File: config.mk
export PLATFORM = ihp-sg13g2
export DESIGN_NAME = bpm_window_monitor_flat
export DESIGN_NICKNAME = d
export VERILOG_FILES = /design/src/rtl/bpm_pkg.sv /design/src/rtl/bpm_window_monitor_if.sv /design/src/rtl/bpm_edge_counter.sv /design/src/rtl/bpm_window_monitor.sv /design/src/flat_wrapper.sv
export SDC_FILE = /design/constraint.sdc
export NUM_CORES = 1
export LEC_CHECK = 0
export BUFFER_PORTS_ARGS = -buffer_cell sg13g2_buf_4
export CORE_MARGIN = 24
export CORE_UTILIZATION = 61
export DETAILED_ROUTE_END_ITERATION = 8
export PLACE_DENSITY = 0.84
export SYNTH_ARGS = -nofsm -noshare
export SYNTH_HDL_FRONTEND = slang
export SYNTH_SLANG_ARGS = --single-unit
File: constraint.sdc
create_clock -name clk -period 3.6 [get_ports clk]
set_clock_uncertainty 0.2 [all_clocks]
set_input_delay 0.36 -clock clk [delete_from_list [all_inputs] [get_ports clk]]
set_output_delay 0.36 -clock clk [all_outputs]
set_load 0.05 [all_outputs]
File: src/rtl/bpm_pkg.sv
// Shared types and default parameter values for the windowed heart-rate monitor.
package bpm_pkg;

    typedef enum logic {
        IDLE = 1'b0,
        RUN  = 1'b1
    } state_t;

    localparam int DEF_COUNT_W       = 8;
    localparam int DEF_BPM_W         = 12;
    localparam int DEF_BPM_MULT      = 6;
    localparam int DEF_WINDOW_CYCLES = 100;
    localparam int DEF_ALARM_N       = 3;

endpackage

File: src/rtl/bpm_window_monitor_if.sv
// Control inputs and per-window results of the heart-rate monitor.
interface bpm_window_monitor_if
    import bpm_pkg::*;
#(
    parameter int BPM_W = DEF_BPM_W
);
    logic             en;
    logic             pulse_in;
    logic [BPM_W-1:0] low_thresh;
    logic [BPM_W-1:0] high_thresh;
    logic [BPM_W-1:0] bpm;
    logic             bpm_valid;
    logic             bpm_state;
    logic             count_sat;
    logic             alarm;

    modport master (
        output en, pulse_in, low_thresh, high_thresh,
        input  bpm, bpm_valid, bpm_state, count_sat, alarm
    );

    modport slave (
        input  en, pulse_in, low_thresh, high_thresh,
        output bpm, bpm_valid, bpm_state, count_sat, alarm
    );

endinterface

File: src/rtl/bpm_edge_counter.sv
// Rising-edge detector on the raw pulse line feeding a saturating edge counter.
module bpm_edge_counter
    import bpm_pkg::*;
#(
    parameter int COUNT_W = DEF_COUNT_W
) (
    input  logic               clk,
    input  logic               reset,
    input  logic               pulse_in,
    input  logic               run,
    input  logic               close,
    output logic               pulse_edge,
    output logic [COUNT_W-1:0] pulse_cnt,
    output logic               cnt_sat
);

    logic pulse_q;

    // pulse_q tracks the line even while idle so the first RUN cycle sees a true edge
    always_ff @(posedge clk or posedge reset) begin
        if (reset) begin
            pulse_q <= 1'b0;
        end else begin
            pulse_q <= pulse_in;
        end
    end

    assign pulse_edge = pulse_in & ~pulse_q;

    always_ff @(posedge clk or posedge reset) begin
        if (reset) begin
            pulse_cnt <= '0;
            cnt_sat   <= 1'b0;
        end else if (!run || close) begin
            pulse_cnt <= '0;
            cnt_sat   <= 1'b0;
        end else if (pulse_edge) begin
            if (pulse_cnt == {COUNT_W{1'b1}}) begin
                cnt_sat <= 1'b1;
            end else begin
                pulse_cnt <= pulse_cnt + COUNT_W'(1);
            end
        end
    end

endmodule

File: src/rtl/bpm_window_monitor.sv
// Windowed BPM monitor: counts pulse edges per window, scales to BPM, classifies and alarms.
module bpm_window_monitor
    import bpm_pkg::*;
#(
    parameter int COUNT_W       = DEF_COUNT_W,
    parameter int BPM_W         = DEF_BPM_W,
    parameter int BPM_MULT      = DEF_BPM_MULT,
    parameter int WINDOW_CYCLES = DEF_WINDOW_CYCLES,
    parameter int ALARM_N       = DEF_ALARM_N
) (
    input  logic                 clk,
    input  logic                 reset,
    bpm_window_monitor_if.slave  bus
);

    localparam int WIN_W    = $clog2(WINDOW_CYCLES);
    localparam int MULT_W   = ($clog2(BPM_MULT + 1) > 0) ? $clog2(BPM_MULT + 1) : 1;
    localparam int PROD_W   = COUNT_W + MULT_W;
    localparam int WIDE_W   = (PROD_W > BPM_W) ? PROD_W : BPM_W;
    localparam int STREAK_W = $clog2(ALARM_N + 1);

    localparam logic [WIN_W-1:0]    WIN_LAST   = WIN_W'(WINDOW_CYCLES - 1);
    localparam logic [PROD_W-1:0]   MULT_V     = PROD_W'(BPM_MULT);
    localparam logic [STREAK_W-1:0] STREAK_MAX = STREAK_W'(ALARM_N);

    function automatic logic [COUNT_W-1:0] sat_inc(input logic [COUNT_W-1:0] c,
                                                   input logic               inc);
        if (inc && (c != {COUNT_W{1'b1}})) return c + COUNT_W'(1);
        return c;
    endfunction

    function automatic logic [BPM_W-1:0] sat_bpm(input logic [PROD_W-1:0] p);
        logic [WIDE_W-1:0] w;
        w = WIDE_W'(p);
        if (w > WIDE_W'({BPM_W{1'b1}})) return {BPM_W{1'b1}};
        return w[BPM_W-1:0];
    endfunction

    function automatic logic [STREAK_W-1:0] streak_next(input logic [STREAK_W-1:0] s,
                                                        input logic                oor);
        if (!oor) return '0;
        if (s == STREAK_MAX) return s;
        return s + STREAK_W'(1);
    endfunction

    state_t               state_q;
    state_t               state_d;
    logic                 active;
    logic [WIN_W-1:0]     win_cnt;

    logic                 pulse_edge;
    logic [COUNT_W-1:0]   pulse_cnt;
    logic                 cnt_sat;

    logic                 close_p0;
    logic [COUNT_W-1:0]   final_p0;
    logic                 sat_p0;
    logic [PROD_W-1:0]    prod_p0;
    logic [BPM_W-1:0]     bpm_p0;
    logic                 oor_p0;
    logic [STREAK_W-1:0]  streak_p0;

    logic                 vld_p1;
    logic [BPM_W-1:0]     bpm_p1;
    logic                 oor_p1;
    logic                 sat_p1;
    logic                 alarm_p1;
    logic [STREAK_W-1:0]  streak_q;

    always_ff @(posedge clk or posedge reset) begin
        if (reset) begin
            state_q <= IDLE;
        end else begin
            state_q <= state_d;
        end
    end

    always_comb begin
        state_d = state_q;
        case (state_q)
            IDLE:    if (bus.en)  state_d = RUN;
            RUN:     if (!bus.en) state_d = IDLE;
            default: state_d = IDLE;
        endcase
    end

    // en is qualified here so a window whose close cycle sees en low is dropped
    assign active   = (state_q == RUN) && bus.en;
    assign close_p0 = active && (win_cnt == WIN_LAST);

    always_ff @(posedge clk or posedge reset) begin
        if (reset) begin
            win_cnt <= '0;
        end else if (!active || close_p0) begin
            win_cnt <= '0;
        end else begin
            win_cnt <= win_cnt + WIN_W'(1);
        end
    end

    bpm_edge_counter #(
        .COUNT_W (COUNT_W)
    ) u_edge_counter (
        .clk        (clk),
        .reset      (reset),
        .pulse_in   (bus.pulse_in),
        .run        (active),
        .close      (close_p0),
        .pulse_edge (pulse_edge),
        .pulse_cnt  (pulse_cnt),
        .cnt_sat    (cnt_sat)
    );

    // Stage p0: close-cycle result; an edge on the close cycle belongs to this window
    assign final_p0  = sat_inc(pulse_cnt, pulse_edge);
    assign sat_p0    = cnt_sat | (pulse_edge & (pulse_cnt == {COUNT_W{1'b1}}));
    assign prod_p0   = PROD_W'(final_p0) * MULT_V;
    assign bpm_p0    = sat_bpm(prod_p0);
    assign oor_p0    = (bpm_p0 < bus.low_thresh) | (bpm_p0 > bus.high_thresh);
    assign streak_p0 = streak_next(streak_q, oor_p0);

    // Stage p1: registered window result, held until the next close
    always_ff @(posedge clk or posedge reset) begin
        if (reset) begin
            vld_p1   <= 1'b0;
            bpm_p1   <= '0;
            oor_p1   <= 1'b0;
            sat_p1   <= 1'b0;
            alarm_p1 <= 1'b0;
            streak_q <= '0;
        end else begin
            vld_p1 <= close_p0;
            if (close_p0) begin
                bpm_p1   <= bpm_p0;
                oor_p1   <= oor_p0;
                sat_p1   <= sat_p0;
                streak_q <= streak_p0;
                alarm_p1 <= (streak_p0 == STREAK_MAX);
            end
        end
    end

    assign bus.bpm       = bpm_p1;
    assign bus.bpm_valid = vld_p1;
    assign bus.bpm_state = oor_p1;
    assign bus.count_sat = sat_p1;
    assign bus.alarm     = alarm_p1;

endmodule

File: src/flat_wrapper.sv
// flat-port wrapper written by rule: the top's interface ports become plain ports
module bpm_window_monitor_flat import bpm_pkg::*;
#(
    parameter int COUNT_W       = DEF_COUNT_W,
    parameter int BPM_W         = DEF_BPM_W,
    parameter int BPM_MULT      = DEF_BPM_MULT,
    parameter int WINDOW_CYCLES = DEF_WINDOW_CYCLES,
    parameter int ALARM_N       = DEF_ALARM_N
)
  (clk, reset, bus_en, bus_pulse_in, bus_low_thresh, bus_high_thresh, bus_bpm, bus_bpm_valid, bus_bpm_state, bus_count_sat, bus_alarm);
  bpm_window_monitor_if #(.BPM_W(BPM_W)) bus_i ();
  input  logic clk;
  input  logic reset;
  input wire logic [$bits(bus_i.en)-1:0] bus_en;
  input wire logic [$bits(bus_i.pulse_in)-1:0] bus_pulse_in;
  input wire logic [$bits(bus_i.low_thresh)-1:0] bus_low_thresh;
  input wire logic [$bits(bus_i.high_thresh)-1:0] bus_high_thresh;
  output wire logic [$bits(bus_i.bpm)-1:0] bus_bpm;
  output wire logic [$bits(bus_i.bpm_valid)-1:0] bus_bpm_valid;
  output wire logic [$bits(bus_i.bpm_state)-1:0] bus_bpm_state;
  output wire logic [$bits(bus_i.count_sat)-1:0] bus_count_sat;
  output wire logic [$bits(bus_i.alarm)-1:0] bus_alarm;
  assign bus_i.en = bus_en;
  assign bus_i.pulse_in = bus_pulse_in;
  assign bus_i.low_thresh = bus_low_thresh;
  assign bus_i.high_thresh = bus_high_thresh;
  assign bus_bpm = bus_i.bpm;
  assign bus_bpm_valid = bus_i.bpm_valid;
  assign bus_bpm_state = bus_i.bpm_state;
  assign bus_count_sat = bus_i.count_sat;
  assign bus_alarm = bus_i.alarm;
  bpm_window_monitor #(.COUNT_W(COUNT_W), .BPM_W(BPM_W), .BPM_MULT(BPM_MULT), .WINDOW_CYCLES(WINDOW_CYCLES), .ALARM_N(ALARM_N)) u_core (.clk(clk), .reset(reset), .bus(bus_i));
endmodule
## After elaboration in Yosys (flattened, before gate mapping)

Index checks and enable logic that the tools add are counted.

| storage, ports and cells | value |
|---|---|
| input port bits | 28 |
| register bits | 34 |
| output and inout port bits | 16 |
| word-level logic and storage cells | 54 |

| operators by class | value |
|---|---|
| add/subtract/negate cells | 3 |
| bitwise gates (word level) | 5 |
| multipliers | 1 |
| eq/ne operators | 6 |
| mux-type cells | 17 |
| magnitude comparators | 2 |
| reductions and logical operators | 9 |

Operators with widths:

| operator | count |
|---|---|
| 2-to-1 mux 8 bit | 5 |
| greater-than comparator 11 x 12 -> 1 bit | 1 |
| less-than comparator 11 x 12 -> 1 bit | 1 |
| multiplier 8 x 2 -> 10 bit (second input constant) | 1 |
| adder 8 x 1 -> 8 bit (second input constant) | 1 |
| equality test 8 bit (second input constant) | 1 |
| 2-to-1 mux 2 bit | 4 |
| != test 8 bit (second input constant) | 1 |
| adder 7 x 1 -> 7 bit (second input constant) | 1 |
| equality test 7 bit (second input constant) | 1 |
| 2-to-1 mux 1 bit | 7 |
| 2-to-1 mux 7 bit | 1 |
| equality test 2 bit (second input constant) | 2 |
| AND reduction 2 bit | 2 |
| nonzero test 2 bit | 2 |
| logical AND 1 bit | 3 |
| adder 2 x 1 -> 2 bit (second input constant) | 1 |
| AND 1 bit | 2 |
| != test 2 x 1 -> 1 bit (second input constant) | 1 |
| bitwise OR 1 bit | 2 |
| zero test 1 bit | 1 |
| logical OR 1 bit | 1 |
| inverter 1 bit | 1 |

## Longest topological paths before layout

| logic depth | value |
|---|---|
| depth in word-level cells | 13 |
| gate-level depth with buffers | 15 |
| depth with buffers taken out | 10 |

## Cells and area by module

Synthesis repeated with hierarchy kept, for this count alone.

| unflattened totals | value |
|---|---|
| cell total of the unflattened synthesis | 339 |
| area, all modules | 4856.9 µm² |

Modules (own cells, without submodules):

| module | times used | cells each | seq. area each (µm²) | area an instance (µm²) |
|---|---|---|---|---|
| bpm_window_monitor | 1 | 286 | 1175.7 | 3944.2 |
| bpm_edge_counter | 1 | 53 | 489.9 | 912.6 |

## Least setup slack after synthesis

OpenSTA, ideal clock, no wires.

| path | value |
|---|---|
| path type | input to register |
| from | in bus_pulse_in |
| to | reg u_core.alarm_p1 (netlist: u_core.bus.alarm) |
| data required time | 3.269 ns |
| path buffers | 2 |
| cell stages on the path | 12 |
| setup slack | 1.479 ns |
| setup time | 0.131 ns |
| data arrival time | 1.790 ns |
| path through | nand3b_1 > buf_4 > nor3_1 > mux2_1 > a221oi_1 > or3_1 > and2_2 > buf_8 > nor3_2 > o21ai_1 > nand4_1 > o21ai_1 |

| between the ends | value |
|---|---|
| longest elaborated chain between the ends | 9 |
| elaborated cells between the ends (all ways) | 10 |
| those cells by class | mul: 1; order compare: 2; eq/ne: 1; mux: 3; bitwise: 2; reduce/logical: 1 |

RTL lines:

| item | RTL line | RTL |
|---|---|---|
| start: declaration | flat_wrapper.sv:15 | `input wire logic [$bits(bus_i.pulse_in)-1:0] bus_pulse_in;` |
| AND 1 bit (*) | bpm_edge_counter.sv:28 | `assign pulse_edge = pulse_in & ~pulse_q;` |
| logical AND 1 bit (*) | bpm_window_monitor.sv:28 | `if (inc && (c != {COUNT_W{1'b1}})) return c + COUNT_W'(1);` |
| 2-to-1 mux 1 bit (*) | bpm_window_monitor.sv:28 |  |
| 2-to-1 mux 8 bit (*) | bpm_window_monitor.sv:29 | `return c;` |
| multiplier 8 x 2 -> 10 bit (*) | bpm_window_monitor.sv:117 | `assign prod_p0 = PROD_W'(final_p0) * MULT_V;` |
| less-than comparator 11 x 12 -> 1 bit / greater-than comparator 11 x 12 -> 1 bit (equally long branches) | bpm_window_monitor.sv:119 | `assign oor_p0 = (bpm_p0 < bus.low_thresh) \| (bpm_p0 > bus.high_thresh);` |
| bitwise OR 1 bit (*) | bpm_window_monitor.sv:119 |  |
| 2-to-1 mux 2 bit (*) | bpm_window_monitor.sv:42 | `if (s == STREAK_MAX) return s;` |
| equality test 2 bit (*) | bpm_window_monitor.sv:138 | `alarm_p1 <= (streak_p0 == STREAK_MAX);` |
| end signal: assignment | bpm_window_monitor.sv:138 |  |
| end: declaration | bpm_window_monitor.sv:67 | `logic alarm_p1;` |

Every way passes the cells marked *; elsewhere a longest branch is shown, timed or not.
A chain may end at the register's enable or synchronous reset.

## Worst setup path after layout

| path | value |
|---|---|
| from | reg u_core.u_edge_counter.pulse_cnt[0] |
| to | reg u_core.streak_q[0] |

| between the ends | value |
|---|---|
| longest elaborated chain between the ends | 8 |
| elaborated cells between the ends (all ways) | 11 |
| those cells by class | add/sub: 1; mul: 1; order compare: 2; eq/ne: 1; mux: 4; bitwise: 1; reduce/logical: 1 |

RTL lines:

| item | RTL line | RTL |
|---|---|---|
| start: declaration | bpm_edge_counter.sv:13 | `output logic [COUNT_W-1:0] pulse_cnt,` |
| start signal: assignment | bpm_edge_counter.sv:41 | `pulse_cnt <= pulse_cnt + COUNT_W'(1);` |
| parallel branches: the longest is 3 deep, another holds adder 8 x 1 -> 8 bit | - |  |
| 2-to-1 mux 8 bit (*) | bpm_window_monitor.sv:29 |  |
| multiplier 8 x 2 -> 10 bit (*) | bpm_window_monitor.sv:117 |  |
| less-than comparator 11 x 12 -> 1 bit / greater-than comparator 11 x 12 -> 1 bit (equally long branches) | bpm_window_monitor.sv:119 |  |
| bitwise OR 1 bit (*) | bpm_window_monitor.sv:119 |  |
| 2-to-1 mux 2 bit (*) | bpm_window_monitor.sv:42 |  |
| end signal: assignment | bpm_window_monitor.sv:137 | `streak_q <= streak_p0;` |
| end: declaration | bpm_window_monitor.sv:68 | `logic [STREAK_W-1:0] streak_q;` |

Mark *: on every way between the ends. The select of a mux whose other input is x is not followed.

==> Flow_metrics.wiki <==
{| class="wikitable"
! Metric !! Value
|-
| Metal3 wire length || 5030 µm
|-
| Transition time at the pin with the least slew margin || 0.4733 ns
|-
| Relative max-transition margin || 81.12%
|-
| Total of buffers placed on input and output ports || 41
|-
| Critical path required time || 3.51 ns
|-
| Leakage power || 192.3 nW
|-
| Post-CTS Resized || 0
|-
| Achievable frequency || 372.7 MHz
|-
| CTS max path bufs || 2
|-
| Pin count of the biggest net entering global routing || 9
|-
| DR top layer || Metal5
|-
| # placed instances || 457
|-
| Vias in the first global route || 3110
|-
| Ratio of routed vias to standard cells || 6.822
|-
| Setup TNS || 0 ns
|-
| Sequential element share of the synthesized area || 29.31%
|-
| Inserted Clock Buffers || 9
|-
| Starting DRT DRC Count || 345
|-
| Highest net fanout along the worst path || 6
|-
| Final critical delay including setup and external delays || 2.683 ns
|-
| Wire length on Metal2 || 6036 µm
|-
| Detail Placement HPWL || 9574 µm
|-
| Hold slack || 0.03207 ns
|-
| Cell taking the most area after synthesis || dfrbpq_1
|-
| Length of the first detailed-routing pass in iterations || 5
|-
| Io pins || 44
|-
| Post-CTS Setup Bufs || 0
|-
| Final setup fails || 0
|-
| Startpoint type of the worst setup path || flip-flop
|-
| Number of filler instances in the final layout || 468
|-
| Final standard cell count with taps included and fillers excluded || 472
|-
| Detailed-routed wire length on Metal4 || 707 µm
|-
| Result of the run || finished clean
|-
| Synth Instances || 428
|-
| Remaining DRCs || 0
|-
| Element type at the critical path end || flip-flop
|-
| Well tap count || 0
|-
| Total number of vias || 3220
|-
| Net switching fraction of the power || 16.94%
|-
| Proportion of synthesized area in mux cells || 4.470%
|-
| Hold-fix buffers at CTS || 0
|-
| Die Y || 144.5 µm
|-
| CP Class || reg2reg
|-
| Area of the multi-input gates || 3349 µm²
|-
| Starting utilization of the core area || 64.93%
|-
| TritonCTS Sinks || 34
|-
| CTS Root Buffer Type || buf_4
|-
| Sequential group share of total power || 66.7%
|-
| Layout cell share with drive strength beyond 1 || 12.50%
|-
| Total of max-cap violations || 0
|-
| Post-synthesis instance area || 5683 µm²
|-
| Simple-gate share of the synthesized area || 31.00%
|-
| Yosys warning total || 1
|-
| Peak supply drop || 1.596 mV
|-
| Combined global-route utilization of all metal layers || 7.792%
|-
| H-Tree Level Count || 3
|-
| Core Footprint || 8753 µm²
|-
| Global-route wire length before repair || 19280 µm
|-
| Antenna diode instance count || 0
|-
| Average cell area after synthesis || 13.28 µm²
|-
| Number of hold-slack violations in the final timing report || 0
|-
| Switching component of the power || 0.1294 mW
|-
| Antenna violations before repair || 0
|-
| Power density over the cells || 124.5 nW/µm²
|-
| Clock-pin transition on the worst setup and hold timing paths || 0.04 ns
|-
| Die area || 20890 µm²
|-
| Overflow left after global routing || 0
|-
| RSZ-0062 raised after global routing || false
|-
| Endpoint arrival time on the critical path || 2.59 ns
|-
| Layout net count || 496
|-
| TritonCTS clock tree || done
|-
| Unique cell type count in the Yosys netlist || 37
|-
| Number of max-fanout violations in the final report || 0
|-
| Share of the cycle needed by the critical path after routing || 74.54%
|-
| Total wire length after detailed routing || 11820 µm
|-
| Final instance area || 6134 µm²
|-
| Area of all sequential standard cells || 1666 µm²
|-
| Later-pin clock latency in the skew report || 0.22 ns
|-
| Number of cell rows || 24
|-
| Power share of the clock group || 24.8%
|-
| Internal cell power || 0.6343 mW
|-
| Final Wtd Congestion || 0.4817
|-
| Classification of the worst-slack hold path || in2reg
|-
| Routed WL per cell || 25.05 µm
|-
| Combinational family with the most area after synthesis || simple AND/OR/NAND/NOR gates
|-
| Number of pins with negative max-slew slack in the final report || 0
|-
| Complex-gate fraction of the synthesized area || 18.10%
|-
| Die width || 144.5 µm
|-
| Synth area leaders || dfrbpq_1, o21ai_1, nor2_1, mux2_1, nand2_1
|-
| Area growth from synthesis to layout || 7.950%
|-
| Combinational fraction of design power || 8.5%
|-
| Area post-placement || 5971 µm²
|-
| Post-synth top area share || 29.31%
|-
| Synthesis-stage register bit count || 34
|-
| Fraction of synthesized cell area in xor and xnor cells || 5.364%
|-
| Number of antenna-violating nets in the routed design || 0
|-
| Post-synth top flop || dfrbpq_1
|}
[metal layers]
layer   vias up  GRT usage, %
Metal5        -             0
Metal4        4        0.1938
Metal3      159         11.51
Metal2     1464         20.55
Metal1     1593             -
[worst max-delay path, stage by stage (launching register included)]
cell	delay (ns)
dfrbpq_1	0.25
buf_1	0.17
nand3b_1	0.27
nor3_2	0.30
mux2_1	0.22
mux2_1	0.12
a221oi_1	0.31
nor2_1	0.13
nor4_1	0.27
o21ai_1	0.18
nand2_1	0.08
o21ai_1	0.06
[placed cells by master (no fill, tap or decap)]
cell type and count:
and3_1 6, mux2_1 14, nor3_2 2, nor4_2 2, dfrbpq_1 34, nand3b_1 5
buf_1 30, nand4_1 10, and2_2 1, buf_4 50, nor2b_1 7, a221oi_1 12
xnor2_1 14, a22oi_1 11, tielo 2, nand2_2 1, a21oi_2 1, o21ai_1 42
and4_1 5, nor2_1 51, inv_2 2, nand2b_1 9, xor2_1 7, and2_1 8
a21o_1 11, nand2_1 33, or2_1 5, nor3_1 15, nor4_1 8, or3_1 1
nand3_1 21, a21oi_1 22, or4_1 3, inv_1 27
[cell type report]
type / count / area share, %
Timing Repair Buffer: 71 / 13.25
Clock inverter: 6 / 0.5324
Inverter: 23 / 2.100
Clock buffer: 9 / 2.130
Tie cell: 2 / 0.2366
Sequential cell: 34 / 27.15
Multi-Input combinational cell: 327 / 54.60
[worst paths after layout]
| check | end | startpoint | slack [ns] | cells after the start |
|---|---|---|---|---|
| setup / recovery | u_core.streak_q[0] | u_core.u_edge_counter.pulse_cnt[0] | 0.92 | 11 |
| hold / removal | u_core.state_q | bus_en | 0.03 | 1 |
| setup reg to reg | u_core.streak_q[0] | u_core.u_edge_counter.pulse_cnt[0] | 0.92 | 11 |
| hold reg to reg | u_core.win_cnt[0] | u_core.win_cnt[0] | 0.08 | 1 |
| max in group asynchronous | u_core.bus.bpm[6] | reset | 2.39 | 4 |
| min in group asynchronous | u_core.bus.bpm[9] | reset | 0.29 | 2 |
[kinds of logic (layout without fill, tap and decap cells)]
family	Yosys count	after routing
multiplexers	14	14
flip-flops	34	34
XOR/XNOR	21	21
AO/OA/AOI/OAI	99	99
AND/OR/NAND/NOR	193	193
other	1	2
buffers and inverters	66	109
[Yosys cell counts, types with 2 or more instances]
master / n
nor3_2: 2
buf_4: 3
xnor2_1: 14
and2_1: 8
nand3_1: 21
and4_1: 5
nand2b_1: 9
a22oi_1: 11
xor2_1: 7
buf_1: 23
nor2_1: 51
a21oi_1: 22
nand4_1: 10
buf_2: 7
mux2_1: 14
and3_1: 6
or4_1: 3
nor4_1: 8
nor2b_1: 7
nand2_1: 33
dfrbpq_1: 34
inv_1: 21
inv_2: 2
a21o_1: 11
nor4_2: 2
o21ai_1: 42
buf_8: 9
a221oi_1: 12
nand3b_1: 5
or2_1: 5
nor3_1: 15
[power groups by stage]
stage / clock network (mW) / logic, mW / registers, mW
3_3_place_gp: 0 / 0.0622 / 0.516
5_1_grt: 0.211 / 0.0707 / 0.509
2_1_floorplan: 0 / 0.0385 / 0.515
4_1_cts: 0.193 / 0.0641 / 0.510
6_report: 0.189 / 0.0648 / 0.510
3_5_place_dp: 0 / 0.0638 / 0.516
[sequential cells by signal, summed over array words and instances (netlist names)]
| name | flops |
|---|---|
| u_core.u_edge_counter.pulse_cnt | 8 |
| u_core.bus.bpm_valid | 1 |
| u_core.state_q | 1 |
| u_core.win_cnt | 7 |
| u_core.streak_q | 2 |
| u_core.bus.count_sat | 1 |
| u_core.u_edge_counter.cnt_sat | 1 |
| u_core.u_edge_counter.pulse_q | 1 |
| u_core.bus.bpm_state | 1 |
| u_core.bus.bpm | 10 |
| u_core.bus.alarm | 1 |
[stage by stage]
stage	setup WS, ns	total power [mW]	utilization (%)
floorplan	1.479	0.5538	-
global placement	0.9543	0.5779	68.22
detailed placement	0.9225	0.5795	68.22
CTS	0.9123	0.7668	70.09
global route	0.6241	0.7914	70.09
finish	0.9167	0.7638	70.09
(Power assumes the default switching activity.)
